$ cat config.mk
export PLATFORM = asap7
export DESIGN_NAME = rot_cmd_fifo
export DESIGN_NICKNAME = d
export VERILOG_FILES = /design/src/rtl/rot_cmd_fifo.sv
export SDC_FILE = /design/constraint.sdc
export NUM_CORES = 1
export LEC_CHECK = 0
export BUFFER_PORTS_ARGS = -buffer_cell BUFx4_ASAP7_75t_R
export CAP_MARGIN = 20
export CORE_ASPECT_RATIO = 0.5
export CORE_MARGIN = 1
export CORE_UTILIZATION = 38
export CORNER = TC
export DETAILED_ROUTE_END_ITERATION = 8
export GPL_ROUTABILITY_DRIVEN = 0
export GPL_TIMING_DRIVEN = 0
export PLACE_DENSITY = 0.66
export SYNTH_ARGS = -nofsm -noshare
export SYNTH_HDL_FRONTEND = slang
export SYNTH_SLANG_ARGS = --single-unit
$ cat constraint.sdc
# times in ps, capacitances in fF
create_clock -name clk -period 290 [get_ports clk]
set_clock_uncertainty 15 [all_clocks]
set_input_delay 43.5 -clock clk [delete_from_list [all_inputs] [get_ports clk]]
set_output_delay 43.5 -clock clk [all_outputs]
set_load 10 [all_outputs]
$ cat src/rtl/rot_cmd_fifo.sv
// First-word fall-through command buffer for the rotate unit: stores {sel, data, shift} triples.
// Define ROT_CMD_FIFO_STATS_EN to add the saturating accepted_cnt push counter.
module rot_cmd_fifo #(
  parameter int DEPTH = 4,
  parameter int LVL_W = $clog2(DEPTH) + 1
) (
  input  logic             clk,
  input  logic             rst_n,
  input  logic             flush,
  input  logic             in_valid,
  output logic             in_ready,
  input  logic             in_sel,
  input  logic [31:0]      in_data,
  input  logic [4:0]       in_shift,
  output logic             out_valid,
  input  logic             out_ready,
  output logic             out_sel,
  output logic [31:0]      out_data,
  output logic [4:0]       out_shift,
  output logic [LVL_W-1:0] level
`ifdef ROT_CMD_FIFO_STATS_EN
  ,
  output logic [15:0]      accepted_cnt
`endif
);

  localparam int PTR_W = $clog2(DEPTH);

  typedef struct packed {
    logic        sel;
    logic [31:0] data;
    logic [4:0]  shift;
  } cmd_t;

  cmd_t             mem [DEPTH];
  logic [PTR_W-1:0] wrPtr;
  logic [PTR_W-1:0] rdPtr;
  logic             doPush;
  logic             doPop;
  cmd_t             head;

  // Handshake decodes depend only on stored level, so out_ready never reaches in_ready.
  assign in_ready  = (level != LVL_W'(DEPTH));
  assign out_valid = (level != '0);
  assign doPush    = in_valid && in_ready && !flush;
  assign doPop     = out_valid && out_ready && !flush;

  assign head      = mem[rdPtr];
  assign out_sel   = head.sel;
  assign out_data  = head.data;
  assign out_shift = head.shift;

  // NOTE: storage has no reset; level and pointers alone decide what is valid.
  always_ff @(posedge clk) begin
    if (doPush) begin
      mem[wrPtr] <= '{sel: in_sel, data: in_data, shift: in_shift};
    end
  end

  // NOTE: sequential state uses non-blocking assignments so every register samples pre-edge values.
  always_ff @(posedge clk or negedge rst_n) begin
    if (!rst_n) begin
      wrPtr <= '0;
      rdPtr <= '0;
      level <= '0;
    end else if (flush) begin
      wrPtr <= '0;
      rdPtr <= '0;
      level <= '0;
    end else begin
      // Power-of-two depth lets the pointers wrap by natural overflow.
      if (doPush) wrPtr <= wrPtr + PTR_W'(1);
      if (doPop)  rdPtr <= rdPtr + PTR_W'(1);
      if (doPush && !doPop)      level <= level + LVL_W'(1);
      else if (doPop && !doPush) level <= level - LVL_W'(1);
    end
  end

`ifdef ROT_CMD_FIFO_STATS_EN
  always_ff @(posedge clk or negedge rst_n) begin
    if (!rst_n) begin
      accepted_cnt <= '0;
    end else if (doPush && accepted_cnt != 16'hFFFF) begin
      accepted_cnt <= accepted_cnt + 16'd1;
    end
  end
`endif

endmodule

Word level (Yosys, flattened, before mapping)
Memory sizes are Yosys's and may differ from the RTL's. Index checks and enable logic that the tools add are counted.

$add $sub $neg: 4. $mul: 0. Div/mod/pow operators: 0. Order comparisons: 0. Equal/unequal tests: 1. Shift-type cells: 0. Muxes and demuxes: 9. Bitwise logic cells: 0. Reduce and logical (&&, ||, !) cells: 13.

Operator list (number): $mux 3 (3); $mux 2 (4); $logic_and 1x1->1 (6); $reduce_bool 3->1 (2); $add 2x1->2 const B (2); $reduce_bool 2->1 (2); $add 3x1->3 const B (1); $logic_not 1->1 (3); $ne 3x3->1 const B (1); $sub 3x1->3 const B (1); $mux 1 (2).

Register bits after elaboration: 7. Bits in latches: 0. Bits in writable memories: 152. Bits in read-only memories: 0. Bits of input ports: 43. Output and inout port bits: 43. Logic and storage cells: 31. Memories kept: 1.

Memories: mem (depth 4, bits a word 38, rd ports 1, clocked after Yosys merged registers in 0, write ports 1, RTL line 35) `cmd_t mem [DEPTH];`.

Depth between registers and ports, before layout
Gate-level depths: netlist of run 1.

Depth after elaboration: 8. Depth in mapped cells: 7. Gate-level depth less buffers: 4.

Worst setup path before layout of run 1
OpenSTA, ideal clock, no wires.

Path type: reg-to-reg. Start: reg level[2]. End: mem mem[3][17] (netlist bit). Library setup time: 17.4 ps. Arrival time: 272.4 ps. Required time: 257.6 ps. Setup slack: -14.9 ps. Cell stages (with the launch flop): 7. Cell sequence: DFFASRHQNx1 > INVx2 > AO211x2 > BUFx2 > BUFx2 > OR4x1 > OA21x2.

Word-level cells in the longest chain between the ends: 5.

Ends and longest elaborated chain: start: declaration (RTL line 20) `output logic [LVL_W-1:0] level`; start signal: assignment (RTL line 74) `if (doPush && !doPop) level <= level + LVL_W'(1);`; start signal: assignment (RTL line 75) `else if (doPop && !doPush) level <= level - LVL_W'(1);`; $ne 3x3->1 (RTL line 43) `assign in_ready = (level != LVL_W'(DEPTH));`; $logic_and 1x1->1 (2 in a row) (RTL line 45) `assign doPush = in_valid && in_ready && !flush;`; $mux 1 (RTL line 55) `if (doPush) begin`; $mux 1 (implied by the code) (RTL line 56) `mem[wrPtr] <= '{sel: in_sel, data: in_data, shift: in_shift};`; end: declaration (RTL line 35).

No other way between the ends.

Worst setup path after layout of run 1
Start: reg rdPtr[0]. End: out out_shift[0].

Word-level cells in the longest chain between the ends: 1.

Ends and longest elaborated chain: start: declaration (RTL line 37) `logic [PTR_W-1:0] rdPtr;`; start signal: assignment (RTL line 73) `if (doPop) rdPtr <= rdPtr + PTR_W'(1);`; $mem_v2 4x38; end: declaration (RTL line 19) `output logic [4:0] out_shift,`.

No other way between the ends.

==> impl_results.md, run 1 <==
* Outcome: finished with violations
* Failing checks: negative setup slack
* DR pass1 iterations at 4
* Count of distinct cell types in the synthesized netlist at 29
* Average wire per standard cell at about 2.4 um
* Area Overhead vs Synth at 29.2%
* Start-to-end type of the worst setup path: register to output pin
* Layout fillers at between 1000 and 1500
* RSZ-0062 raised after global routing: yes
* Clock-pin transition on the worst setup and hold timing paths at ~13 ps
* Req. time, crit path at approximately 230 ps
* Critical path fanouts, max at 10
* Hold WC Path Type: primary input to register
* Core Box Area at a little under 300 sq um
* Crit share post-route at 128%
* Max frequency at around 2.7 GHz
* Largest cells by area after synthesis: DFFHQNx1 39%, AO21x1 12%, AND4x1 10%
* Routed length on M4 at roughly 250 um
* Starting Density at approximately two fifths
* CTS H-tree lvls at 4
* Final hold vios at 0
* Total negative slack at -2897 ps
* Sink Count at between 150 and 200
* GRT Total Usage at a little under a tenth
* Number of global-route vias before repair at between 8000 and 9000
* Grt M4 use at under 10%
* Worst vdd ir at about 6.4 mV
* Max_slew headroom at between 80 and 90%
* Cell taking the most area after synthesis: DFFHQNx1
* Yosys reg bits at 159
* Crit path to: out_shift[0]
* Commonest register cell after synthesis: DFFHQNx1
* Min Tclk post-route at ~370 ps
* Critical R2R Capture: mem[3][27]
* Fin nets at ~1200
* Cell row count at 44
* Commonest non-fill, non-tap cell in the layout: INVx1
* Final core occ at between 50% and 60%
* Final setup margin at -80.9 ps
* Antenna diodes at 0
* CP Launch Point: rdPtr[0]
* Storage cell area at 47.0 sq um
* M2 wire length at ~1200 um
* Die Ht at around 14 um
* Synthesized area at approximately 110 sq um
* Pins over their slew limit at 0
* Mapped Cells at 945
* Top cell type's share of synthesized area at between 30% and 40%
* Total grt overflow at 0
* M2 usage at 21.4%
* First-pass GRT wire length at roughly 4400 um
* GR peak layer: M2
* Routed via count at around 9300
* Largest net degree at the start of global routing at 17
* Clock Latency Late Sink at approximately 79 ps
* Max cap viols at 0
* Lkg Pwr at between 100 and 150 nW
* Worst setup EP type: output pin
* Vias per cell at ~7.5
* Sequential area share after synthesis at roughly 42%
* Reg2reg setup slack at slightly below 5 ps
* Residual DRC count at 0
* Die ar. at 375 sq um
* Worst r2r path cells at 8
* FFs w/ async S/R, synth at about 4.4%
* M3 Use GR at 18.6%
* Io pins at 86
* Initial DRC count at 186
* Worst Path Arrival at ~310 ps
* Crit Reg-Reg Startpoint: level[0]
* Synthesized area per cell at roughly 0.12 sq um
* WL final at 2900 um
* Slew @ Worst Pin at between 60 and 70 ps
* Area occupied by multi-input gates at 51.8 sq um
* Most frequent cells in the layout: 159 x INVx1, 154 x AO21x1, 152 x DFFHQNx1
* DPL Wire Length at 1950 um
* CTS Root Cell: BUFx8
* Setup violators final at 38
* Port buffer count at 84
* Die X-Extent at about 26 um
* Layout cell share with drive strength beyond 1 at about 36%
* Number of CTS-inserted buffers at 17
* Power Dens Cells at between 20000 and 25000 nW/um^2
* Longest Clk Path Bufs at 2
* Synth warnings at 1
* M3 wire length at 1400 um
* CP startpoint kind: register
* Antenna-violating nets left at 0
* TritonCTS clock tree: built
synth_stat cells, types with 2 or more instances:
cell	instances
OR4x1	38
NAND2x1	40
XNOR2x2	2
BUFx3	5
AND4x1	115
AOI21x1	2
AO21x1	154
INVx1	161
OA211x2	40
BUFx6f	5
DFFHQNx1	152
DFFASRHQNx1	7
NOR2x1	40
AND2x2	2
BUFx2	81
OR3x1	4
BUFx4f	2
AND3x1	6
OA21x2	40
AO21x2	40
cells by family after synthesis:
logic type      count (synthesis)  synth area share (%)
buf+inv                       255                  12.7
xor+xnor                        2                 0.284
other cells                     1                0.0387
compound gates                280                  24.1
simple gates                  248                  21.3
flops                         159                  41.6
timing repair:
item                                   4_1_cts  5_1_grt
pin swaps                                    2        4
resized for setup                           68      140
endpoints found under the hold margin      124        0
setup buffers                               12       15
cloned                                       0        4
hold buffers                                46        0
setup endpoints to repair                  194      164
metrics by stage:
step / instance area (sq um) / total power [W] / setup slack, ps / cells / hold WS [ps]
6_report: 146 / 0.00295 / -80.9 / 1230 / 10.1
3_3_place_gp: 125 / 0.00192 / -50.1 / 1123 / 30.0
3_5_place_dp: 125 / 0.00193 / -51.5 / 1123 / 30.2
5_1_grt: 146 / 0.00302 / -90.7 / 1230 / 7.32
2_1_floorplan: 113 / 0.00176 / -7.80 / 951 / 7.34
4_1_cts: 140 / 0.00290 / -86.0 / 1212 / 6.40
critical path: stages, from the launching register on:
cell	delay, ps
DFFASRHQNx1	62
BUFx3	26
BUFx6f	23
BUFx3	21
NAND2x1	8
OA211x2	35
AO21x1	28
BUFx6f	26
area by class of cell:
type | instances | share of cell area (%)
multi-input combinational | 530 | 35.5
sequential | 159 | 32.2
timing repair buffer | 161 | 11.7
buffer | 92 | 7.59
clock buffer | 30 | 6.16
inverter | 162 | 4.89
tap | 88 | 1.76
tie | 7 | 0.210
clock inverter | 1 | 0.0499
metal layers:
metal	part of all wire (%)	vias to the layer above
M2	40	4984
M5	3.5	3
M7	0	-
M4	8.5	106
M1	-	3592
M3	48	587
M6	0	0
state kept, by name, summed over array words and instances (netlist names):
| register | count |
|---|---|
| rdPtr | 2 |
| level | 3 |
| mem | 152 |
| wrPtr | 2 |
how the worst min path moves through the flow:
stage / from / end / slack (ps) / cells after the start
after floorplan: rst_n / level[0] / 7 / 0
after global placement: rst_n / level[2] / 30 / 1
after detailed placement: rst_n / level[2] / 30 / 1
after CTS: out_ready / rdPtr[0] / 6 / 4
after global routing: out_ready / rdPtr[0] / 7 / 4
final: out_ready / rdPtr[0] / 10 / 4
power by group:
group	internal, W	leakage (nW)	total, W	switching [W]
sequential	0.000996	35.8	0.00110	0.000102
clock	0.000666	14.3	0.000953	0.000287
combinational	0.000426	99.2	0.000903	0.000477
total	0.00209	149	0.00295	0.000866
No activity file was read; power rests on OpenSTA's default activity.
==> inputs of run 2 (changes only) <==
--- a/config.mk
+++ b/config.mk
@@ -15,6 +15,7 @@
 export GPL_ROUTABILITY_DRIVEN = 0
 export GPL_TIMING_DRIVEN = 0
 export PLACE_DENSITY = 0.66
+export SETUP_SLACK_MARGIN = 40.0
 export SYNTH_ARGS = -nofsm -noshare
 export SYNTH_HDL_FRONTEND = slang
 export SYNTH_SLANG_ARGS = --single-unit
==> run 2 against run 1 <==
  * The run still ends with negative setup slack unresolved
  * Combinational power up 7.3%
  * Die area unchanged
  * Wire length is 7.6% higher
  * Critical path depth did not move
  * First-iteration DRC count increased by 2.7%
  * Design area grew 5.9%
  * Via count increased by 4.3%
  * Register-to-register slack worse by 20 ps
  * Setup slack got worse by 4.0 ps
  * Fmax down 1.1%
  * Global-route usage grew 0.90 points
  * Utilization rose by 3.0 points
  * Critical path type unchanged
==> impl_results.md, run 2 (synthesis gave the netlist of run 1 again) <==
* Outcome: finished with violations
* Failing checks: negative setup slack
* Die Ht at 14.2 um
* Worst vdd ir at 5.02 mV
* Io pins at between 80 and 90
* CTS H-tree lvls at 4
* DPL Wire Length at around 2000 um
* Clock-pin transition on the worst setup and hold timing paths at 13 ps
* Layout cell share with drive strength beyond 1 at between 40% and 50%
* TritonCTS clock tree: built
* Final setup margin at -84.9 ps
* Final Hold Slack at ~2.9 ps
* Antenna diodes at 0
* GRT Total Usage at approximately a tenth
* Vias per cell at 7.66
* Average wire per standard cell at between 2 and 2.5 um
* Die X-Extent at approximately 26 um
* Worst setup EP type: output pin
* RSZ-0062 raised after global routing: yes
* Fin nets at 1206
* Final core occ at 53.4%
* Fin area at 155 sq um
* Starting Density at 39.1%
* Reg with most FFs: mem
* Setup violators final at 141
* Largest register FFs at about 150
* Sink Count at ~160
* Slew @ Worst Pin at around 60 ps
* Clock Latency Late Sink at between 70 and 80 ps
* Core Box Area at 289 sq um
* Worst Path Arrival at 316 ps
* Largest regs: mem x152, level x3
* Number of global-route vias before repair at approximately 9000
* Final hold vios at 0
* WL final at roughly 3100 um
* Crit share post-route at 129%
* Port buffer count at 84
* CTS Root Cell: BUFx8
* Longest Clk Path Bufs at 2
* Area Overhead vs Synth at 36.8%
* Max frequency at around 2.7 GHz
* Req. time, crit path at approximately 230 ps
* Number of CTS-inserted buffers at 17
* Start-to-end type of the worst setup path: register to output pin
* Max cap viols at 0
* CP startpoint kind: register
* Min Tclk post-route at between 300 and 400 ps
* Residual DRC count at 0
* Total negative slack at -3819 ps
* Hold WC Path Type: primary input to register
* Placed inst area at 127 sq um
* Lkg Pwr at 171 nW
* Critical path fanouts, max at 7
* DR pass1 iterations at 4
* Worst r2r path cells at 9
* Pins over their slew limit at 0
* Most frequent cells in the layout: 157 x INVx1, 152 x DFFHQNx1, 116 x AO21x1
* Max_slew headroom at 81.1%
* Largest net degree at the start of global routing at 17
* Layout fillers at 1351
* Cell row count at 44
* Pre-CTS setup slack at -52.0 ps
* Power Dens Cells at 18300 nW/um^2
* Routed via count at about 9700
* Hold-critical path depth at 4
* Die ar. at 375 sq um
* Commonest non-fill, non-tap cell in the layout: INVx1
* First-pass GRT wire length at approximately 4700 um
* Total grt overflow at 0
* Initial DRC count at around 190
* Antenna-violating nets left at 0
[run 2: cell type report]
cell class,instances,area (sq um),area share (%)
multi-input cells,530,52.9,34.2
flip-flops and latches,159,47.0,30.4
repair buffers,193,24.5,15.8
plain buffers,93,13.3,8.59
inverters,162,7.23,4.68
clock buffers,27,6.69,4.33
well taps,88,2.57,1.66
tie cells,7,0.306,0.198
clock inverters,3,0.219,0.141
[run 2: timing repair]
action	CTS	global route
gates resized for setup	256	31
setup endpoints to repair	197	199
hold endpoints to repair	123	0
hold buffers	45	0
setup buffers	32	7
pin swaps	24	38
gates cloned	23	2
[run 2: final timing paths]
kind	from	end	slack [ps]
worst max-delay path	rdPtr[0]	out_data[19]	-85
min in group asynchronous	rst_n	level[1]	16
worst min register to register	mem[0][4]	mem[0][4]	51
worst max register to register	level[2]	mem[1][25]	-15
worst min-delay path	flush	level[1]	3
max in group asynchronous	rst_n	rdPtr[0]	222
[run 2: critical path: stages (launching register included)]
cell and delay [ps]:
DFFASRHQNx1 59, BUFx3 28, BUFx12f 22, BUFx12f 24
NAND2x1 9, OA211x2 36, AO21x2 27, BUFx6f 23
[run 2: metrics by stage]
stage	instances	power [W]
finish	1262	0.00283
global route	1262	0.00290
CTS	1253	0.00281
detailed placement	1123	0.00195
global placement	1123	0.00195
floorplan	951	0.00178
[run 2: report_power, final]
| part | internal, W | switching (W) | leakage [nW] |
|---|---|---|---|
| sequential | 0.000996 | 0.000107 | 35.8 |
| combinational | 0.000479 | 0.000490 | 124 |
| clock | 0.000478 | 0.000276 | 10.5 |
| total | 0.00195 | 0.000873 | 171 |
[run 2: per-layer routing]
metal	wire, um	vias to the layer above	track usage [%]
M7	0	-	0
M6	0	0	0
M5	94	0	2.50
M4	321	107	2.36
M3	1470	727	20.4
M2	1220	5178	23.7
M1	-	3656	-
==> inputs of run 3 (changes only) <==
--- a/config.mk
+++ b/config.mk
@@ -9,12 +9,12 @@
 export CAP_MARGIN = 20
 export CORE_ASPECT_RATIO = 0.5
 export CORE_MARGIN = 1
-export CORE_UTILIZATION = 38
+export CORE_UTILIZATION = 36
 export CORNER = TC
 export DETAILED_ROUTE_END_ITERATION = 8
 export GPL_ROUTABILITY_DRIVEN = 0
 export GPL_TIMING_DRIVEN = 0
-export PLACE_DENSITY = 0.66
+export PLACE_DENSITY = 0.64
 export SETUP_SLACK_MARGIN = 40.0
 export SYNTH_ARGS = -nofsm -noshare
 export SYNTH_HDL_FRONTEND = slang
==> run 3 against run 2 <==
  * The run still ends with negative setup slack unresolved
  * Via count is 0.78% lower
  * Hold slack worse by 0.29 ps
  * Critical path type unchanged
  * Setup slack better by 5.3 ps
  * Sequential share of layout area is 0.32 points lower
  * Non-clock buffer count is 7 higher
  * Sequential power hardly changed
  * Utilization is 3.1 points lower
  * Die area is 4.9% higher
==> impl_results.md, run 3 (synthesis gave the netlist of run 1 again) <==
* Final core occ at just over 50%
* Final setup margin at -79.6 ps
* Routed length on M4 at 263 um
* Power, Total at approximately 0.003 W
* Sink Count at 159
* Final hold vios at 0
* Worst Path Buf+Inv at 4
* Largest net degree at the start of global routing at 17
* Residual DRC count at 0
* Vias per cell at about 7.5
* Average wire per standard cell at 2.40 um
* CTS Root Cell: BUFx8
* CP max-delay cell: DFFASRHQNx1
* Core Box Area at between 300 and 400 sq um
* Worst vdd ir at roughly 6.9 mV
* Total grt overflow at 0
* Starting Density at a little over a third
* Req. time, crit path at between 200 and 250 ps
* Crit share post-route at 127%
* Hold WC Path Type: primary input to register
* Number of global-route vias before repair at just under 9000
* Die X-Extent at 27.1 um
* DR pass1 iterations at 4
* CTS H-tree lvls at 4
* Max stage delay on crit path at 62 ps
* Worst Path Arrival at 311 ps
* Power Dens Cells at around 19000 nW/um^2
* Io pins at 86
* WL final at roughly 3100 um
* Number of CTS-inserted buffers at 17
* Commonest non-fill, non-tap cell in the layout: INVx1
* TritonCTS clock tree: built
* Most frequent cells in the layout: 158 x INVx1, 152 x DFFHQNx1, 116 x AO21x1
* M2 wire length at 1250 um
* Fin nets at between 1000 and 1500
* DPL Wire Length at 1980 um
* Placed inst area at 127 sq um
* Clock Latency Late Sink at between 70 and 80 ps
* Port buffer count at 84
* Cell mode on critical path: BUFx12f
* Layout cell share with drive strength beyond 1 at between 40% and 50%
* Initial DRC count at ~250
* Max cap viols at 0
* RSZ-0062 raised after global routing: yes
* Reg with most FFs: mem
* Largest regs: mem x152, level x3
* Worst setup EP type: output pin
* Longest Clk Path Bufs at 2
* Cell row count at 46
* Crit path max-delay family: buffers and inverters
* Routed via count at about 9600
* Area Overhead vs Synth at 38.3%
* Largest register FFs at 152
* Slew @ Worst Pin at between 60 and 70 ps
* Die ar. at just under 400 sq um
* Fin area at ~160 sq um
* CP Cell Sequence: BUFx3, BUFx12f, BUFx12f, NAND2x1, OA211x2, AO21x2, BUFx6f
* Start-to-end type of the worst setup path: register to output pin
* Antenna diodes at 0
* Failing checks: negative setup slack
* Die Ht at 14.5 um
* GRT Total Usage at a little under a tenth
* M3 wire length at roughly 1500 um
* Pins over their slew limit at 0
* Max frequency at 2.71 GHz
* Placed Cells at roughly 1100
* Max_slew headroom at about four fifths
* Antenna-violating nets left at 0
* Critical path fanouts, max at 6
* Lkg Pwr at approximately 170 nW
* Post-Layout Cell Count at ~1300
* Outcome: finished with violations
* Clock-pin transition on the worst setup and hold timing paths at 13 ps
* Setup violators final at 74
* Min Tclk post-route at about 370 ps
* First-pass GRT wire length at between 4000 and 5000 um
* CP startpoint kind: register
## run 3: cell types whose count changed in the layout (fill, tap and decap cells not counted), moves of 3 or more
cell     before  now
BUFx24        0    3
BUFx3        24   28
BUFx12f      49   46
BUFx6f       80   87
BUFx4f        9   12
NAND2x2       8    4
BUFx2        89   84
NAND2x1      32   36
## run 3: layout make-up
cell class,count,area (sq um)
fill,1465,154
multi-input combinational,530,52.6
sequential,159,47.0
timing repair buffer,200,24.7
buffer,93,13.7
clock buffer,28,7.77
inverter,162,7.22
tap,92,2.68
tie,7,0.306
clock inverter,4,0.292
## run 3: path summary, 6_finish.rpt
check,startpoint,to,cells past startpoint,slack (ps)
max in group asynchronous,rst_n,wrPtr[0],5,222
min in group asynchronous,rst_n,level[2],5,15
setup reg to reg,level[1],mem[1][32],8,-6
setup / recovery,rdPtr[0],out_data[8],7,-80
hold reg to reg,mem[0][2],mem[0][2],2,50
hold / removal,flush,level[1],4,3
## run 3: power by group
group | total, W | leakage [nW] | switching, W | internal, W
clock network | 0.000857 | 12.4 | 0.000289 | 0.000568
logic | 0.000968 | 126 | 0.000491 | 0.000477
registers | 0.00110 | 35.8 | 0.000103 | 0.000995
total | 0.00292 | 174 | 0.000883 | 0.00204
## run 3: tightest hold or removal path: cells and delay by family
family	cells	cell delay [ps]
buffers and inverters	3	59
AOI/OAI and AO/OA	1	7
## run 3: metal layers
| metal | track usage [%] | share of wire, % | vias up |
|---|---|---|---|
| M1 | - | - | 3672 |
| M4 | 1.94 | 8.6 | 105 |
| M2 | 22.5 | 41 | 5196 |
| M3 | 18.4 | 48 | 618 |
| M6 | 0 | 0.033 | 0 |
| M5 | 2.06 | 2.4 | 2 |
| M7 | 0 | 0 | - |
## run 3: stage by stage
| step | setup slack [ps] | setup TNS [ps] | hold WS (ps) |
|---|---|---|---|
| floorplan | -7.56 | -291 | 7.34 |
| global placement | -55.8 | -5970 | 29.9 |
| detailed placement | -57.7 | -6041 | 29.9 |
| CTS | -80.0 | -2977 | 1.11 |
| global route | -88.2 | -3700 | 1.98 |
| finish | -79.6 | -3060 | 2.59 |
## run 3: what timing repair did
item	in CTS	in global routing
setup buffers	32	12
hold buffers	45	1
pin swaps	27	47
setup endpoints to repair	198	199
cloned	21	5
hold endpoints to repair	123	1
resized for setup	243	48
